[src/rtl/alu_multicycle.sv]
// ALU opcodes plus the execute-side ALU: single-cycle arithmetic/logic,
// bit-serial shifts, valid/ready on both the operation and result sides.
package definitions_pkg;
  localparam logic [4:0] ALU_ADD  = 5'b00000;
  localparam logic [4:0] ALU_SUB  = 5'b00001;
  localparam logic [4:0] ALU_SLL  = 5'b00010;
  localparam logic [4:0] ALU_SLT  = 5'b00011;
  localparam logic [4:0] ALU_SLTU = 5'b00100;
  localparam logic [4:0] ALU_XOR  = 5'b00101;
  localparam logic [4:0] ALU_SRL  = 5'b00110;
  localparam logic [4:0] ALU_SRA  = 5'b00111;
  localparam logic [4:0] ALU_OR   = 5'b01000;
  localparam logic [4:0] ALU_AND  = 5'b01001;
endpackage

module alu_multicycle
  import definitions_pkg::*;
#(
  parameter int WIDTH = 32
) (
  input  logic             clk,
  input  logic             reset,
  input  logic             in_valid,
  output logic             in_ready,
  input  logic [4:0]       ALUControl,
  input  logic [WIDTH-1:0] SrcA,
  input  logic [WIDTH-1:0] SrcB,
  output logic             out_valid,
  input  logic             out_ready,
  output logic [WIDTH-1:0] ALUResult,
  output logic             Zero,
  output logic             illegal
);

  localparam int SW = $clog2(WIDTH);

  typedef enum logic [1:0] {
    S_IDLE,
    S_SHIFT,
    S_DONE
  } state_t;

  state_t           r_state;
  state_t           w_next;
  logic [4:0]       r_op;
  logic [4:0]       w_op_d;
  logic [WIDTH-1:0] r_acc;
  logic [WIDTH-1:0] w_acc_d;
  logic [SW-1:0]    r_cnt;
  logic [SW-1:0]    w_cnt_d;
  logic [WIDTH-1:0] r_res;
  logic [WIDTH-1:0] w_res_d;
  logic             r_ill;
  logic             w_ill_d;

  logic [SW-1:0]    w_shamt;
  logic             w_is_shift;
  logic [WIDTH-1:0] w_alu;
  logic             w_undef;
  logic [WIDTH-1:0] w_step;

  assign w_shamt    = SrcB[SW-1:0];
  assign w_is_shift = (ALUControl == ALU_SLL) ||
                      (ALUControl == ALU_SRL) ||
                      (ALUControl == ALU_SRA);

  // Single-cycle result; shifts only reach here with shamt==0.
  always_comb begin
    w_alu   = '0;
    w_undef = 1'b0;
    unique case (ALUControl)
      ALU_ADD:  w_alu = SrcA + SrcB;
      ALU_SUB:  w_alu = SrcA - SrcB;
      ALU_SLT:  w_alu = {{(WIDTH-1){1'b0}},
                         $signed(SrcA) < $signed(SrcB)};
      ALU_SLTU: w_alu = {{(WIDTH-1){1'b0}}, SrcA < SrcB};
      ALU_XOR:  w_alu = SrcA ^ SrcB;
      ALU_OR:   w_alu = SrcA | SrcB;
      ALU_AND:  w_alu = SrcA & SrcB;
      ALU_SLL,
      ALU_SRL,
      ALU_SRA:  w_alu = SrcA;
      default:  w_undef = 1'b1;
    endcase
  end

  always_comb begin
    w_step = r_acc;
    unique case (r_op)
      ALU_SLL: w_step = {r_acc[WIDTH-2:0], 1'b0};
      ALU_SRL: w_step = {1'b0, r_acc[WIDTH-1:1]};
      ALU_SRA: w_step = {r_acc[WIDTH-1], r_acc[WIDTH-1:1]};
      default: w_step = r_acc;
    endcase
  end

  always_comb begin
    w_next  = r_state;
    w_op_d  = r_op;
    w_acc_d = r_acc;
    w_cnt_d = r_cnt;
    w_res_d = r_res;
    w_ill_d = r_ill;
    unique case (r_state)
      S_IDLE: begin
        if (in_valid) begin
          w_op_d  = ALUControl;
          w_acc_d = SrcA;
          w_cnt_d = w_shamt;
          if (w_is_shift && (w_shamt != '0)) begin
            w_next = S_SHIFT;
          end else begin
            w_next  = S_DONE;
            w_res_d = w_alu;
            w_ill_d = w_undef;
          end
        end
      end
      S_SHIFT: begin
        w_acc_d = w_step;
        w_cnt_d = r_cnt - 1'b1;
        if (r_cnt == SW'(1)) begin
          w_next  = S_DONE;
          w_res_d = w_step;
          w_ill_d = 1'b0;
        end
      end
      S_DONE: begin
        if (out_ready) w_next = S_IDLE;
      end
      default: w_next = S_IDLE;
    endcase
  end

  always_ff @(posedge clk) begin
    if (reset) begin
      r_state <= S_IDLE;
      r_op    <= '0;
      r_acc   <= '0;
      r_cnt   <= '0;
      r_res   <= '0;
      r_ill   <= 1'b0;
    end else begin
      r_state <= w_next;
      r_op    <= w_op_d;
      r_acc   <= w_acc_d;
      r_cnt   <= w_cnt_d;
      r_res   <= w_res_d;
      r_ill   <= w_ill_d;
    end
  end

  assign in_ready  = (r_state == S_IDLE);
  assign out_valid = (r_state == S_DONE);
  assign ALUResult = r_res;
  assign Zero      = (r_res == '0);
  assign illegal   = r_ill;

endmodule

[config.mk]
export PLATFORM = asap7
export DESIGN_NAME = alu_multicycle
export DESIGN_NICKNAME = d
export VERILOG_FILES = /design/src/rtl/alu_multicycle.sv
export SDC_FILE = /design/constraint.sdc
export NUM_CORES = 1
export LEC_CHECK = 0
export BUFFER_PORTS_ARGS = -buffer_cell BUFx2_ASAP7_75t_R
export CAP_MARGIN = 20
export CORE_ASPECT_RATIO = 1.25
export CORE_MARGIN = 2
export CORE_UTILIZATION = 62
export CORNER = WC
export DETAILED_ROUTE_END_ITERATION = 10
export GPL_TIMING_DRIVEN = 0
export PLACE_DENSITY = 0.95
export SETUP_SLACK_MARGIN = 30.0
export SYNTH_ARGS = -nofsm -noshare
export SYNTH_HDL_FRONTEND = slang
export SYNTH_SLANG_ARGS = --single-unit
[constraint.sdc]
# times in ps, capacitances in fF
create_clock -name clk -period 1103 [get_ports clk]
set_clock_uncertainty 10 [all_clocks]
set_input_delay 330.9 -clock clk [delete_from_list [all_inputs] [get_ports clk]]
set_output_delay 330.9 -clock clk [all_outputs]
set_load 5 [all_outputs]
Word-level counts from Yosys, hierarchy flattened
Cells that the tools add are included.
Widths: inputs -> output; s select.
{"block": "totals", "elab_cells": 67, "out_inout_bits": 36, "register_bits": 77, "inputBits": 73}
{"block": "classes", "add_sub_neg": 3, "magnitude_cmp": 2, "n_eq_ne": 19, "n_mux": 20, "n_reduce_logical": 14, "n_bitwise": 3}
{"cell": "$pmux 32 s8", "count": 1}
{"cell": "$mux 32", "count": 4}
{"cell": "$pmux 32 s2", "count": 2}
{"cell": "$pmux 32 s3", "count": 1}
{"cell": "$lt 32x32->1", "count": 2}
{"cell": "$add 32x32->32", "count": 1}
{"cell": "$and 32x32->32", "count": 1}
{"cell": "$logic_not 32->1", "count": 1}
{"cell": "$or 32x32->32", "count": 1}
{"cell": "$sub 32x32->32", "count": 1}
{"cell": "$xor 32x32->32", "count": 1}
{"cell": "$eq 5x3->1 const B", "count": 6}
{"cell": "$eq 5x2->1 const B", "count": 3}
{"cell": "$eq 5x1->1 const B", "count": 2}
{"cell": "$eq 5x4->1 const B", "count": 2}
{"cell": "$pmux 5 s2", "count": 1}
{"cell": "$reduce_or 10->1", "count": 1}
{"cell": "$mux 2", "count": 4}
{"cell": "$ne 2x2->1 const B", "count": 3}
{"cell": "$pmux 2 s3", "count": 1}
{"cell": "$logic_not 5->1", "count": 1}
{"cell": "$mux 5", "count": 1}
{"cell": "$reduce_bool 5->1", "count": 1}
{"cell": "$sub 5x1->5 const B", "count": 1}
{"cell": "other kinds (13)", "count": 18}

Longest topological paths before layout
Gate-level depths: netlist of run 1.
{"block": "logic_depth", "ltp_word": 7, "mapped_depth": 13, "ltp_nobuf": 11}

Worst setup path after synthesis of run 1
Ideal clock, no wire load.
{"block": "synth_timing", "path_type": "input to register", "from": "input port SrcA[0]", "to": "register r_res[22] (netlist: ALUResult[22])", "path_stages": 12, "required_time_ps": 1082.8, "path_buffers": 1, "arrival_ps": 888.3, "setup_ps": 10.2, "setup_slack_ps": 194.6, "path_cell_list": "BUFx2 AND2x2 FAx1 INVx1 MAJx2 OA21x2 OA211x2 OR3x1 AO221x1 AO221x1 OA211x2 AO221x1"}
{"block": "synth_via", "elab_chain_cells": 5, "elab_cells_between_ends": 6, "cone_classes": "2 x add/sub; 4 x mux"}
{"element": "start: declaration", "line_no": "26", "source": "input logic [WIDTH-1:0] SrcA,"}
{"element": "$sub 32x32->32 or $add 32x32->32 (tied branches)", "line_no": "73, 72"}
{"element": "$pmux 32 s8 (*)", "line_no": "71", "source": "unique case (ALUControl)"}
{"element": "$mux 32 (*)", "line_no": "110", "source": "if (w_is_shift && (w_shamt != '0)) begin"}
{"element": "$mux 32 (*)", "line_no": "106", "source": "if (in_valid) begin"}
{"element": "$pmux 32 s2 (*)", "line_no": "104", "source": "unique case (r_state)"}
{"element": "end signal: assignment", "line_no": "148", "source": "r_res <= w_res_d;"}
{"element": "end: declaration", "line_no": "51", "source": "logic [WIDTH-1:0] r_res;"}
Every way passes the cells marked *; elsewhere a longest branch is shown, timed or not. The select of a mux whose other input is x is not followed.
A chain may end at the register's enable or synchronous reset.

Worst setup path in the final report of run 1
Same ends and word-level chain as after synthesis.

==> results of run 1 <==
-- sequential cells by signal (all words and copies together), names as in the netlist --
signal     cells
r_acc         32
r_op           5
ALUResult     32
illegal        1
r_cnt          5
r_state        2
-- where the power goes --
group,switching (uW),internal [uW]
Sequential,6.37,73.9
Combinational,74.8,63.9
Clock,24.8,44.5
Total,106,182
-- cell families (layout without fill, tap and decap cells) --
group,Yosys count,count (layout)
AOI/OAI and AO/OA,515,515
xor gates and xnor gates,58,58
adders and majority gates,51,51
buffers and inverters,271,356
DFF,77,77
and+or+nand+nor,457,457
-- area by class of cell --
| class | instances | area (um2) |
|---|---|---|
| timing repair buffer | 69 | 5.03 |
| tap | 132 | 3.85 |
| inverter | 125 | 5.47 |
| clock buffer | 16 | 3.09 |
| buffer | 146 | 11.1 |
| multi-input combinational | 1081 | 122 |
| sequential | 77 | 22.5 |
| fill | 1237 | 82.1 |
-- through the flow --
step,util,total power [uW],setup WS [ps]
2_1_floorplan,-,196,195
3_3_place_gp,0.666,217,138
3_5_place_dp,0.666,220,137
4_1_cts,0.678,287,231
5_1_grt,0.678,296,219
6_report,0.678,290,222
-- cell usage after synthesis, types with 13 or more instances --
| library cell | count | area, um2 |
|---|---|---|
| AND3x1 | 49 | 4.29 |
| AO21x1 | 140 | 12.2 |
| DFFHQNx1 | 77 | 22.5 |
| AOI21x1 | 34 | 3.97 |
| XNOR2x2 | 32 | 5.13 |
| NOR2x1 | 64 | 5.60 |
| BUFx2 | 135 | 9.84 |
| OA222x2 | 32 | 5.60 |
| OA211x2 | 60 | 7.00 |
| OR3x1 | 40 | 3.50 |
| OR2x2 | 31 | 2.71 |
| OAI21x1 | 23 | 2.68 |
| AND4x1 | 40 | 4.08 |
| AO32x1 | 16 | 1.87 |
| AOI211x1 | 19 | 3.32 |
| XOR2x2 | 24 | 3.85 |
| AO22x1 | 13 | 1.71 |
| NAND2x1 | 86 | 7.52 |
| OR4x1 | 14 | 1.43 |
| OA21x2 | 69 | 7.04 |
| AO221x1 | 48 | 7.00 |
| MAJx2 | 49 | 6.43 |
| INVx1 | 125 | 5.47 |
| AND2x2 | 105 | 9.19 |
-- how the worst max path moves through the flow --
stage                                             to  slack [ps]  cells past startpoint
final                     ALUResult[22]$_SDFFE_PP0P_         222                     12
after global placement    ALUResult[22]$_SDFFE_PP0P_         138                     12
after floorplan           ALUResult[22]$_SDFFE_PP0P_         195                     12
after global routing      ALUResult[22]$_SDFFE_PP0P_         219                     12
after detailed placement  ALUResult[22]$_SDFFE_PP0P_         137                     12
after CTS                 ALUResult[22]$_SDFFE_PP0P_         231                     12
-- metal layers --
metal | global-route usage | routed length (um) | vias to the layer above
M1 | - | - | 5399
M3 | 0.308 | 2480 | 1786
M5 | 0.0583 | 358 | 12
M2 | 0.269 | 1260 | 7720
M6 | 0.00106 | 13 | 4
M7 | 0.00166 | 5 | -
M4 | 0.0405 | 851 | 354
-- worst max-delay path, stage by stage --
cell and delay (ps):
BUFx2 42, AND2x2 44, FAx1 45, INVx1 38, MAJx2 54, OA21x2 43, OA211x2 51, OR3x1 62
AO221x1 80, AO221x1 54, OA211x2 59, AO221x1 48
==> flow_summary.json, run 1 <==
{
  "worstPathArrival_ps": 955,
  "syn_nets": 1504,
  "core_region_area_um2": 255,
  "drive_gt1_frac": 0.440,
  "fp.dieW_um": 18.4,
  "grt_pass1_wl_um": 7280,
  "antenna_cells": 0,
  "setup_viol": 0,
  "required_ps": 1177,
  "dieArea_um2": 405,
  "hp-start": "ALUResult[16]$_SDFFE_PP0P_",
  "ys_warn_count": 1,
  "final_cells": 1646,
  "r2r_setup_slack_ps": 468,
  "max_freq_mhz": 1140,
  "layout_commonest_cell": "BUFx2",
  "portBuffers": 69,
  "fin_tns_setup_ps": 0,
  "worstHoldPathType": "flip-flop to flip-flop",
  "ant_nets": 0,
  "wl_per_cell_um": 3.02,
  "worst_pin_slew_ps": 147,
  "hpwl_um": 4020,
  "synthAdderAreaFrac": 0.0425,
  "place.gp.congestion": 0.735,
  "maxSlewHeadroom": 0.541,
  "cts.repair.resized": 0,
  "fp-row-count": 66,
  "critPathLaunch": "SrcA[0]",
  "clk_pin_slew_worst_paths_ps": 22,
  "power_leakage_uw": 1.97,
  "holdWs_ps": 89.0,
  "netlist_area_um2": 161,
  "htreeDepth": 3,
  "reg2reg_from": "r_state[0]$_SDFFE_PP0P_",
  "dieHeight_um": 22.0,
  "cts_tree": "built",
  "irDropWorstVdd_mv": 0.867,
  "hold_path_end": "ALUResult[16]$_SDFFE_PP0P_",
  "async_flop_share": 0,
  "cts_buffer_depth": 2,
  "insertion_delay_ps": 96,
  "post-route-min-period_ps": 881,
  "drcViolationCount": 0,
  "vias": 15275,
  "synth_seq_cells": 77,
  "slew_violations": 0,
  "grt_pass1_vias": 13504,
  "synth_cell_types": 42,
  "post-cts-setup-buffer-count": 0,
  "syn_inst": 1429,
  "dr.pass1.iters": 4,
  "dp.cells": 1630,
  "cts-root-buf": "BUFx4",
  "dpl-instance-area_um2": 170,
  "avgSynthCellArea_um2": 0.113,
  "p_per_area_mw_per_mm2": 1680,
  "final_cell_mix": "BUFx2 (205), AO21x1 (140), INVx1 (125), AND2x2 (105), NAND2x1 (86)",
  "synthXorXnorAreaFrac": 0.0580,
  "cp-start-kind": "input pin",
  "r2r-end": "ALUResult[24]$_SDFFE_PP0P_",
  "cts_buffers": 9,
  "start_util": 0.631,
  "nets": 1584,
  "crit_path_max_fanout": 9,
  "synth_comb_area_leader": "compound AO/OA/AOI/OAI gates",
  "grt-ovfl-total": 0,
  "critical_path_class": "input pin to flip-flop",
  "period_share": 0.799,
  "synth-simple-area-share": 0.261,
  "hold_depth": 1,
  "hold_violations": 0,
  "endpoint_kind": "flip-flop",
  "ys.flop_type": "DFFHQNx1",
  "pin_count": 109,
  "cts.sinks": 77,
  "vias_per_cell": 9.28,
  "hold_buffers": 0,
  "drt-total-wl_um": 4970,
  "outcome": "complete, no violations",
  "rsz0062_at_grt": "no",
  "grt_max_degree": 13,
  "drt_iter0_drc": 545,
  "synth_compound_area_frac": 0.397,
  "reg2regPathDepth": 9,
  "syn_to_final_growth_pct": 7.44,
  "maxCapViolCount": 0,
  "fin_area_um2": 173,
  "grtUsageTotal": 0.140,
  "yosysSeqAreaShare": 0.140
}
No activity file was read; power rests on OpenSTA's default activity.
==> inputs of run 2 (changes only) <==
ABC_AREA = 1   (was unset)
clock period = 910 ps   (was 1103 ps; I/O delays follow)
==> run 2 against run 1 <==
Area after synthesis up 6.8%. Sequential power rose by 28%. Setup slack lost 51 ps. First-iteration DRC count fell by 58%. Clock-buffer cell count fell by 5. Critical path type unchanged. Critical endpoint is now ALUResult[8]$_SDFFE_PP0P_. Largest power group unchanged.
==> flow_summary.json, run 2 <==
{
  "post-route-min-period_ps": 739,
  "cts_buffers": 9,
  "rsz0062_at_grt": "no",
  "grt_max_degree": 15,
  "clk_pin_slew_worst_paths_ps": 23,
  "final_cells": 1851,
  "hpwl_um": 4140,
  "vias": 15122,
  "endpoint_kind": "flip-flop",
  "netlist_area_um2": 172,
  "wl_m2_um": 1380,
  "path_buf_inv": 4,
  "max_stage_delay_ps": 104,
  "hold_violations": 0,
  "dp.cells": 1835,
  "cp_top_family": "buffers and inverters",
  "synth_top_area_share": 0.131,
  "slew_violations": 0,
  "place.gp.congestion": 0.705,
  "grt_pass1_wl_um": 7270,
  "max_freq_mhz": 1350,
  "syn_nets": 1676,
  "drive_gt1_frac": 0.286,
  "wl_m4_um": 662,
  "ys_warn_count": 1,
  "cts-root-buf": "BUFx4",
  "worst_pin_slew_ps": 169,
  "irDropWorstVdd_mv": 1.26,
  "fin_ws_ps": 171,
  "setup_viol": 0,
  "grt-ovfl-total": 0,
  "grtUsageTotal": 0.134,
  "critical_path_class": "input pin to flip-flop",
  "insertion_delay_ps": 97,
  "pre_cts_slack_ps": 86.9,
  "wl_per_cell_um": 2.63,
  "core_region_area_um2": 272,
  "dr_wl_m3_um": 2500,
  "m2_usage": 0.260,
  "synthTopCellsByArea": "DFFHQNx1 (13%), OAI21x1 (11%), NAND2x1 (10%), AOI21x1 (9.3%), AO21x1 (7.2%)",
  "synth_seq_cells": 77,
  "post-cts-setup-buffer-count": 0,
  "pin_count": 109,
  "hold_buffers": 0,
  "crit_path_max_fanout": 10,
  "power_leakage_uw": 2.07,
  "outcome": "complete, no violations",
  "synth_cell_types": 46,
  "crit_chain": "BUFx2 -> INVx1 -> AND3x1 -> NAND2x1 -> INVx1 -> BUFx2 -> AO221x1 -> AOI21x1 -> AO21x1 -> AOI21x1",
  "holdWs_ps": 80.4,
  "dieHeight_um": 22.6,
  "synth_common_cells": "INVx1 (252), NAND2x1 (197), OAI21x1 (159), AO21x1 (141), AOI21x1 (137)",
  "htreeDepth": 3,
  "final_cell_mix": "INVx1 (252), NAND2x1 (197), OAI21x1 (159), BUFx2 (151), AO21x1 (141)",
  "drcViolationCount": 0,
  "fin_tns_setup_ps": 0,
  "worstHoldPathType": "flip-flop to flip-flop",
  "portBuffers": 98,
  "grt-busiest-layer": "M3",
  "cp-start-kind": "input pin",
  "period_share": 0.812,
  "vias_per_cell": 8.17,
  "yosysMostFrequentCell": "INVx1",
  "drt-total-wl_um": 4870,
  "maxCapViolCount": 0,
  "layout_commonest_cell": "INVx1",
  "fillCellCount": 1285,
  "fp-row-count": 68,
  "cts_buffer_depth": 2,
  "ys.flop_type": "DFFHQNx1",
  "drt_iter0_drc": 227,
  "p_per_area_mw_per_mm2": 2060,
  "avgSynthCellArea_um2": 0.107,
  "required_ps": 969,
  "cp_slowest_cell": "INVx1",
  "maxSlewHeadroom": 0.473,
  "cts.sinks": 77,
  "worstPathArrival_ps": 798,
  "antenna_cells": 0,
  "yosysSeqAreaShare": 0.131,
  "yosys.area.top_type": "DFFHQNx1",
  "fp.dieW_um": 18.9,
  "syn_to_final_growth_pct": 8.07,
  "dr.pass1.iters": 6,
  "start_util": 0.633,
  "grt_use_m4": 0.0312,
  "ant_nets": 0,
  "use_m3": 0.296,
  "dieArea_um2": 427,
  "nets": 1785,
  "cts.repair.resized": 0,
  "utilization": 0.684,
  "grt_pass1_vias": 13764,
  "cts_tree": "built",
  "syn_inst": 1601,
  "async_flop_share": 0
}
-- run 2: final timing paths --
| path | startpoint | end | slack (ps) | cells past startpoint |
|---|---|---|---|---|
| max reg2reg | r_state[1]$_SDFFE_PP0P_ | ALUResult[27]$_SDFFE_PP0P_ | 375 | 9 |
| max | ALUControl[1] | ALUResult[8]$_SDFFE_PP0P_ | 171 | 10 |
| min reg2reg | r_acc[28]$_SDFFE_PP0P_ | r_acc[28]$_SDFFE_PP0P_ | 80 | 1 |
| min | r_acc[28]$_SDFFE_PP0P_ | r_acc[28]$_SDFFE_PP0P_ | 80 | 1 |
-- run 2: routing by layer --
layer  vias to the layer above  share of wire
M7                           -         0.0010
M6                           4         0.0010
M5                           8          0.065
M4                         226           0.14
M3                        1367           0.51
M2                        7943           0.28
M1                        5574              -
-- run 2: stage by stage --
stage               power (uW)  cell area, um2
finish                     383             186
global route               392             186
CTS                        380             186
detailed placement         305             183
global placement           302             183
floorplan                  270             172
-- run 2: area by class of cell --
| type | count | area (um2) | area share |
|---|---|---|---|
| buffer | 75 | 6.71 | 0.0361 |
| clock buffer | 11 | 2.29 | 0.0123 |
| clock inverter | 5 | 0.481 | 0.00259 |
| inverter | 264 | 11.8 | 0.0637 |
| multi-input combinational | 1185 | 131 | 0.705 |
| sequential | 77 | 22.5 | 0.121 |
| tap | 136 | 3.97 | 0.0213 |
| timing repair buffer | 98 | 7.14 | 0.0385 |
-- run 2: where the power goes --
part	switching [uW]	internal [uW]
clock	33.0	43.4
sequential	7.77	94.7
combinational	126	76.1
total	167	214
-- run 2: worst reg2reg max path, stage by stage, from the launching register on --
cell and delay [ps]:
DFFHQNx1 108, INVx1 38, NOR2x1 31, INVx1 53, AOI21x1 45, NOR3x2 49
INVx1 46, BUFx2 63, AO21x1 51, AOI21x1 20
-- run 2: cell families (layout without fill, tap and decap cells) --
family / count (synthesis) / in the layout / synth area share
adder cells (fa/ha/maj): 24 / 24 / 0.0192
XOR/XNOR: 56 / 56 / 0.0523
AND/OR/NAND/NOR: 466 / 466 / 0.258
buffers and inverters: 339 / 453 / 0.108
AO/OA/AOI/OAI: 639 / 639 / 0.432
flip-flops: 77 / 77 / 0.131
==> inputs of run 3 (changes only) <==
clock period = 690 ps   (was 910 ps; I/O delays follow)
==> run 3 against run 2 <==
Critical path type unchanged. Clock power increased by 32%. Sequential cell count stayed put. Power is 32% higher. Register-to-register slack worse by 220 ps.
==> flow_summary.json, run 3 (same netlist as run 2, synthesis figures left out) <==
{
  "post-cts-setup-buffer-count": 0,
  "hp-start": "r_acc[28]$_SDFFE_PP0P_",
  "dieArea_um2": 427,
  "drt-total-wl_um": 4860,
  "hold_violations": 0,
  "crit_path_max_fanout": 6,
  "hold_buffers": 0,
  "cts-root-buf": "BUFx4",
  "cts_tree": "built",
  "worstPathArrival_ps": 730,
  "pwr-share-comb": 0.532,
  "core_region_area_um2": 272,
  "r2r_setup_slack_ps": 155,
  "max_freq_mhz": 1520,
  "outcome": "complete, no violations",
  "cts_buffers": 9,
  "p_per_area_mw_per_mm2": 2710,
  "maxCapViolCount": 0,
  "dieHeight_um": 22.6,
  "grt_pass1_wl_um": 7270,
  "switching_power_uw": 220,
  "share_seq_of_total_power": 0.268,
  "wl_per_cell_um": 2.63,
  "period_share": 0.951,
  "drive_gt1_frac": 0.287,
  "endpoint_kind": "flip-flop",
  "worst_pin_slew_ps": 167,
  "fp.dieW_um": 18.9,
  "irDropWorstVdd_mv": 1.67,
  "cts.sinks": 77,
  "worstHoldPathType": "flip-flop to flip-flop",
  "drt_iter0_drc": 251,
  "final_cell_mix": "INVx1 (251), NAND2x1 (197), OAI21x1 (159), BUFx2 (151), AO21x1 (141)",
  "post-route-min-period_ps": 656,
  "grt-ovfl-total": 0,
  "critical_path_class": "input pin to flip-flop",
  "nets": 1785,
  "setup_viol": 0,
  "insertion_delay_ps": 97,
  "place.gp.congestion": 0.705,
  "grtUsageTotal": 0.134,
  "vias_per_cell": 8.10,
  "htreeDepth": 3,
  "pin_count": 109,
  "drcViolationCount": 0,
  "reg2reg_from": "r_state[1]$_SDFFE_PP0P_",
  "required_ps": 764,
  "r2r-end": "ALUResult[27]$_SDFFE_PP0P_",
  "ant_nets": 0,
  "syn_to_final_growth_pct": 8.08,
  "sw_frac_of_total": 0.435,
  "grt_pass1_vias": 13764,
  "cp-start-kind": "input pin",
  "pwr-share-clk": 0.200,
  "hold_path_end": "r_acc[28]$_SDFFE_PP0P_",
  "rsz0062_at_grt": "no",
  "power.total_uw": 504,
  "hold_depth": 1,
  "reg2regPathDepth": 9,
  "power_leakage_uw": 2.07,
  "layout_commonest_cell": "INVx1",
  "fp-row-count": 68,
  "antenna_cells": 0,
  "cts.repair.resized": 0,
  "dr.pass1.iters": 4,
  "grt_max_degree": 15,
  "portBuffers": 98,
  "clk_pin_slew_worst_paths_ps": 23,
  "slew_violations": 0,
  "hpwl_um": 4140,
  "vias": 14995,
  "start_util": 0.633,
  "dpl-instance-area_um2": 183,
  "internal_power_uw": 283,
  "fin_area_um2": 186,
  "cts_buffer_depth": 2,
  "maxSlewHeadroom": 0.478
}
## run 3: cell count changes in the layout (fill, tap and decap cells not counted)
| cell | change |
|---|---|
| INVx2 | +1 |
| INVx1 | -1 |
## run 3: worst max path at each step
stage                        startpoint                    endpoint  cells after the start
after floorplan                 SrcA[0]  ALUResult[20]$_SDFFE_PP0P_                     14
after global routing            SrcB[0]  ALUResult[26]$_SDFFE_PP0P_                     15
after global placement    ALUControl[1]   ALUResult[8]$_SDFFE_PP0P_                     10
after detailed placement  ALUControl[1]   ALUResult[8]$_SDFFE_PP0P_                     10
final                           SrcB[0]  ALUResult[22]$_SDFFE_PP0P_                     14
after CTS                 ALUControl[1]   ALUResult[8]$_SDFFE_PP0P_                     10
## run 3: cell type report
type / instances / area, um2
Clock buffer: 11 / 2.29
Sequential cell: 77 / 22.5
Buffer: 75 / 6.71
Clock inverter: 5 / 0.481
Timing Repair Buffer: 98 / 7.14
Tap cell: 136 / 3.97
Multi-Input combinational cell: 1185 / 131
Inverter: 264 / 11.9
Fill cell: 1286 / 85.9
## run 3: power groups by stage
stage | Clock (uW) | Combinational (uW) | Sequential [uW]
4_1_cts | 100 | 265 | 135
3_3_place_gp | 0 | 260 | 138
2_1_floorplan | 0 | 219 | 137
6_report | 101 | 268 | 135
5_1_grt | 103 | 277 | 136
3_5_place_dp | 0 | 264 | 138
## run 3: worst max-delay path, cell delays in order
cell and delay (ps):
BUFx2 37, NAND2x1 30, INVx1 23, FAx1 53
INVx1 43, NAND2x1 36, OAI21x1 42, AOI21x1 63
OAI21x1 44, AOI21x1 39, AND2x2 41, OAI21x1 16
OAI21x1 31, AOI21x1 19
## run 3: stage by stage
step,std cells,TNS (ps),util,setup WS [ps],hold slack [ps]
2_1_floorplan,1601,0,-,62.6,76.0
3_3_place_gp,1835,-619,0.674,-63.8,78.6
3_5_place_dp,1835,-738,0.674,-67.1,77.8
4_1_cts,1851,0,0.684,31.1,80.4
5_1_grt,1851,0,0.684,31.1,83.5
6_report,1851,0,0.684,33.7,80.4
## run 3: layer usage
layer	share of wire	vias up	wire (um)	track usage
M1	-	5574	-	-
M2	0.29	7875	1390	0.260
M3	0.51	1324	2500	0.296
M4	0.13	216	639	0.0312
M5	0.067	4	325	0.0554
M6	0.00062	2	3	0
M7	0.0010	-	5	0.00132
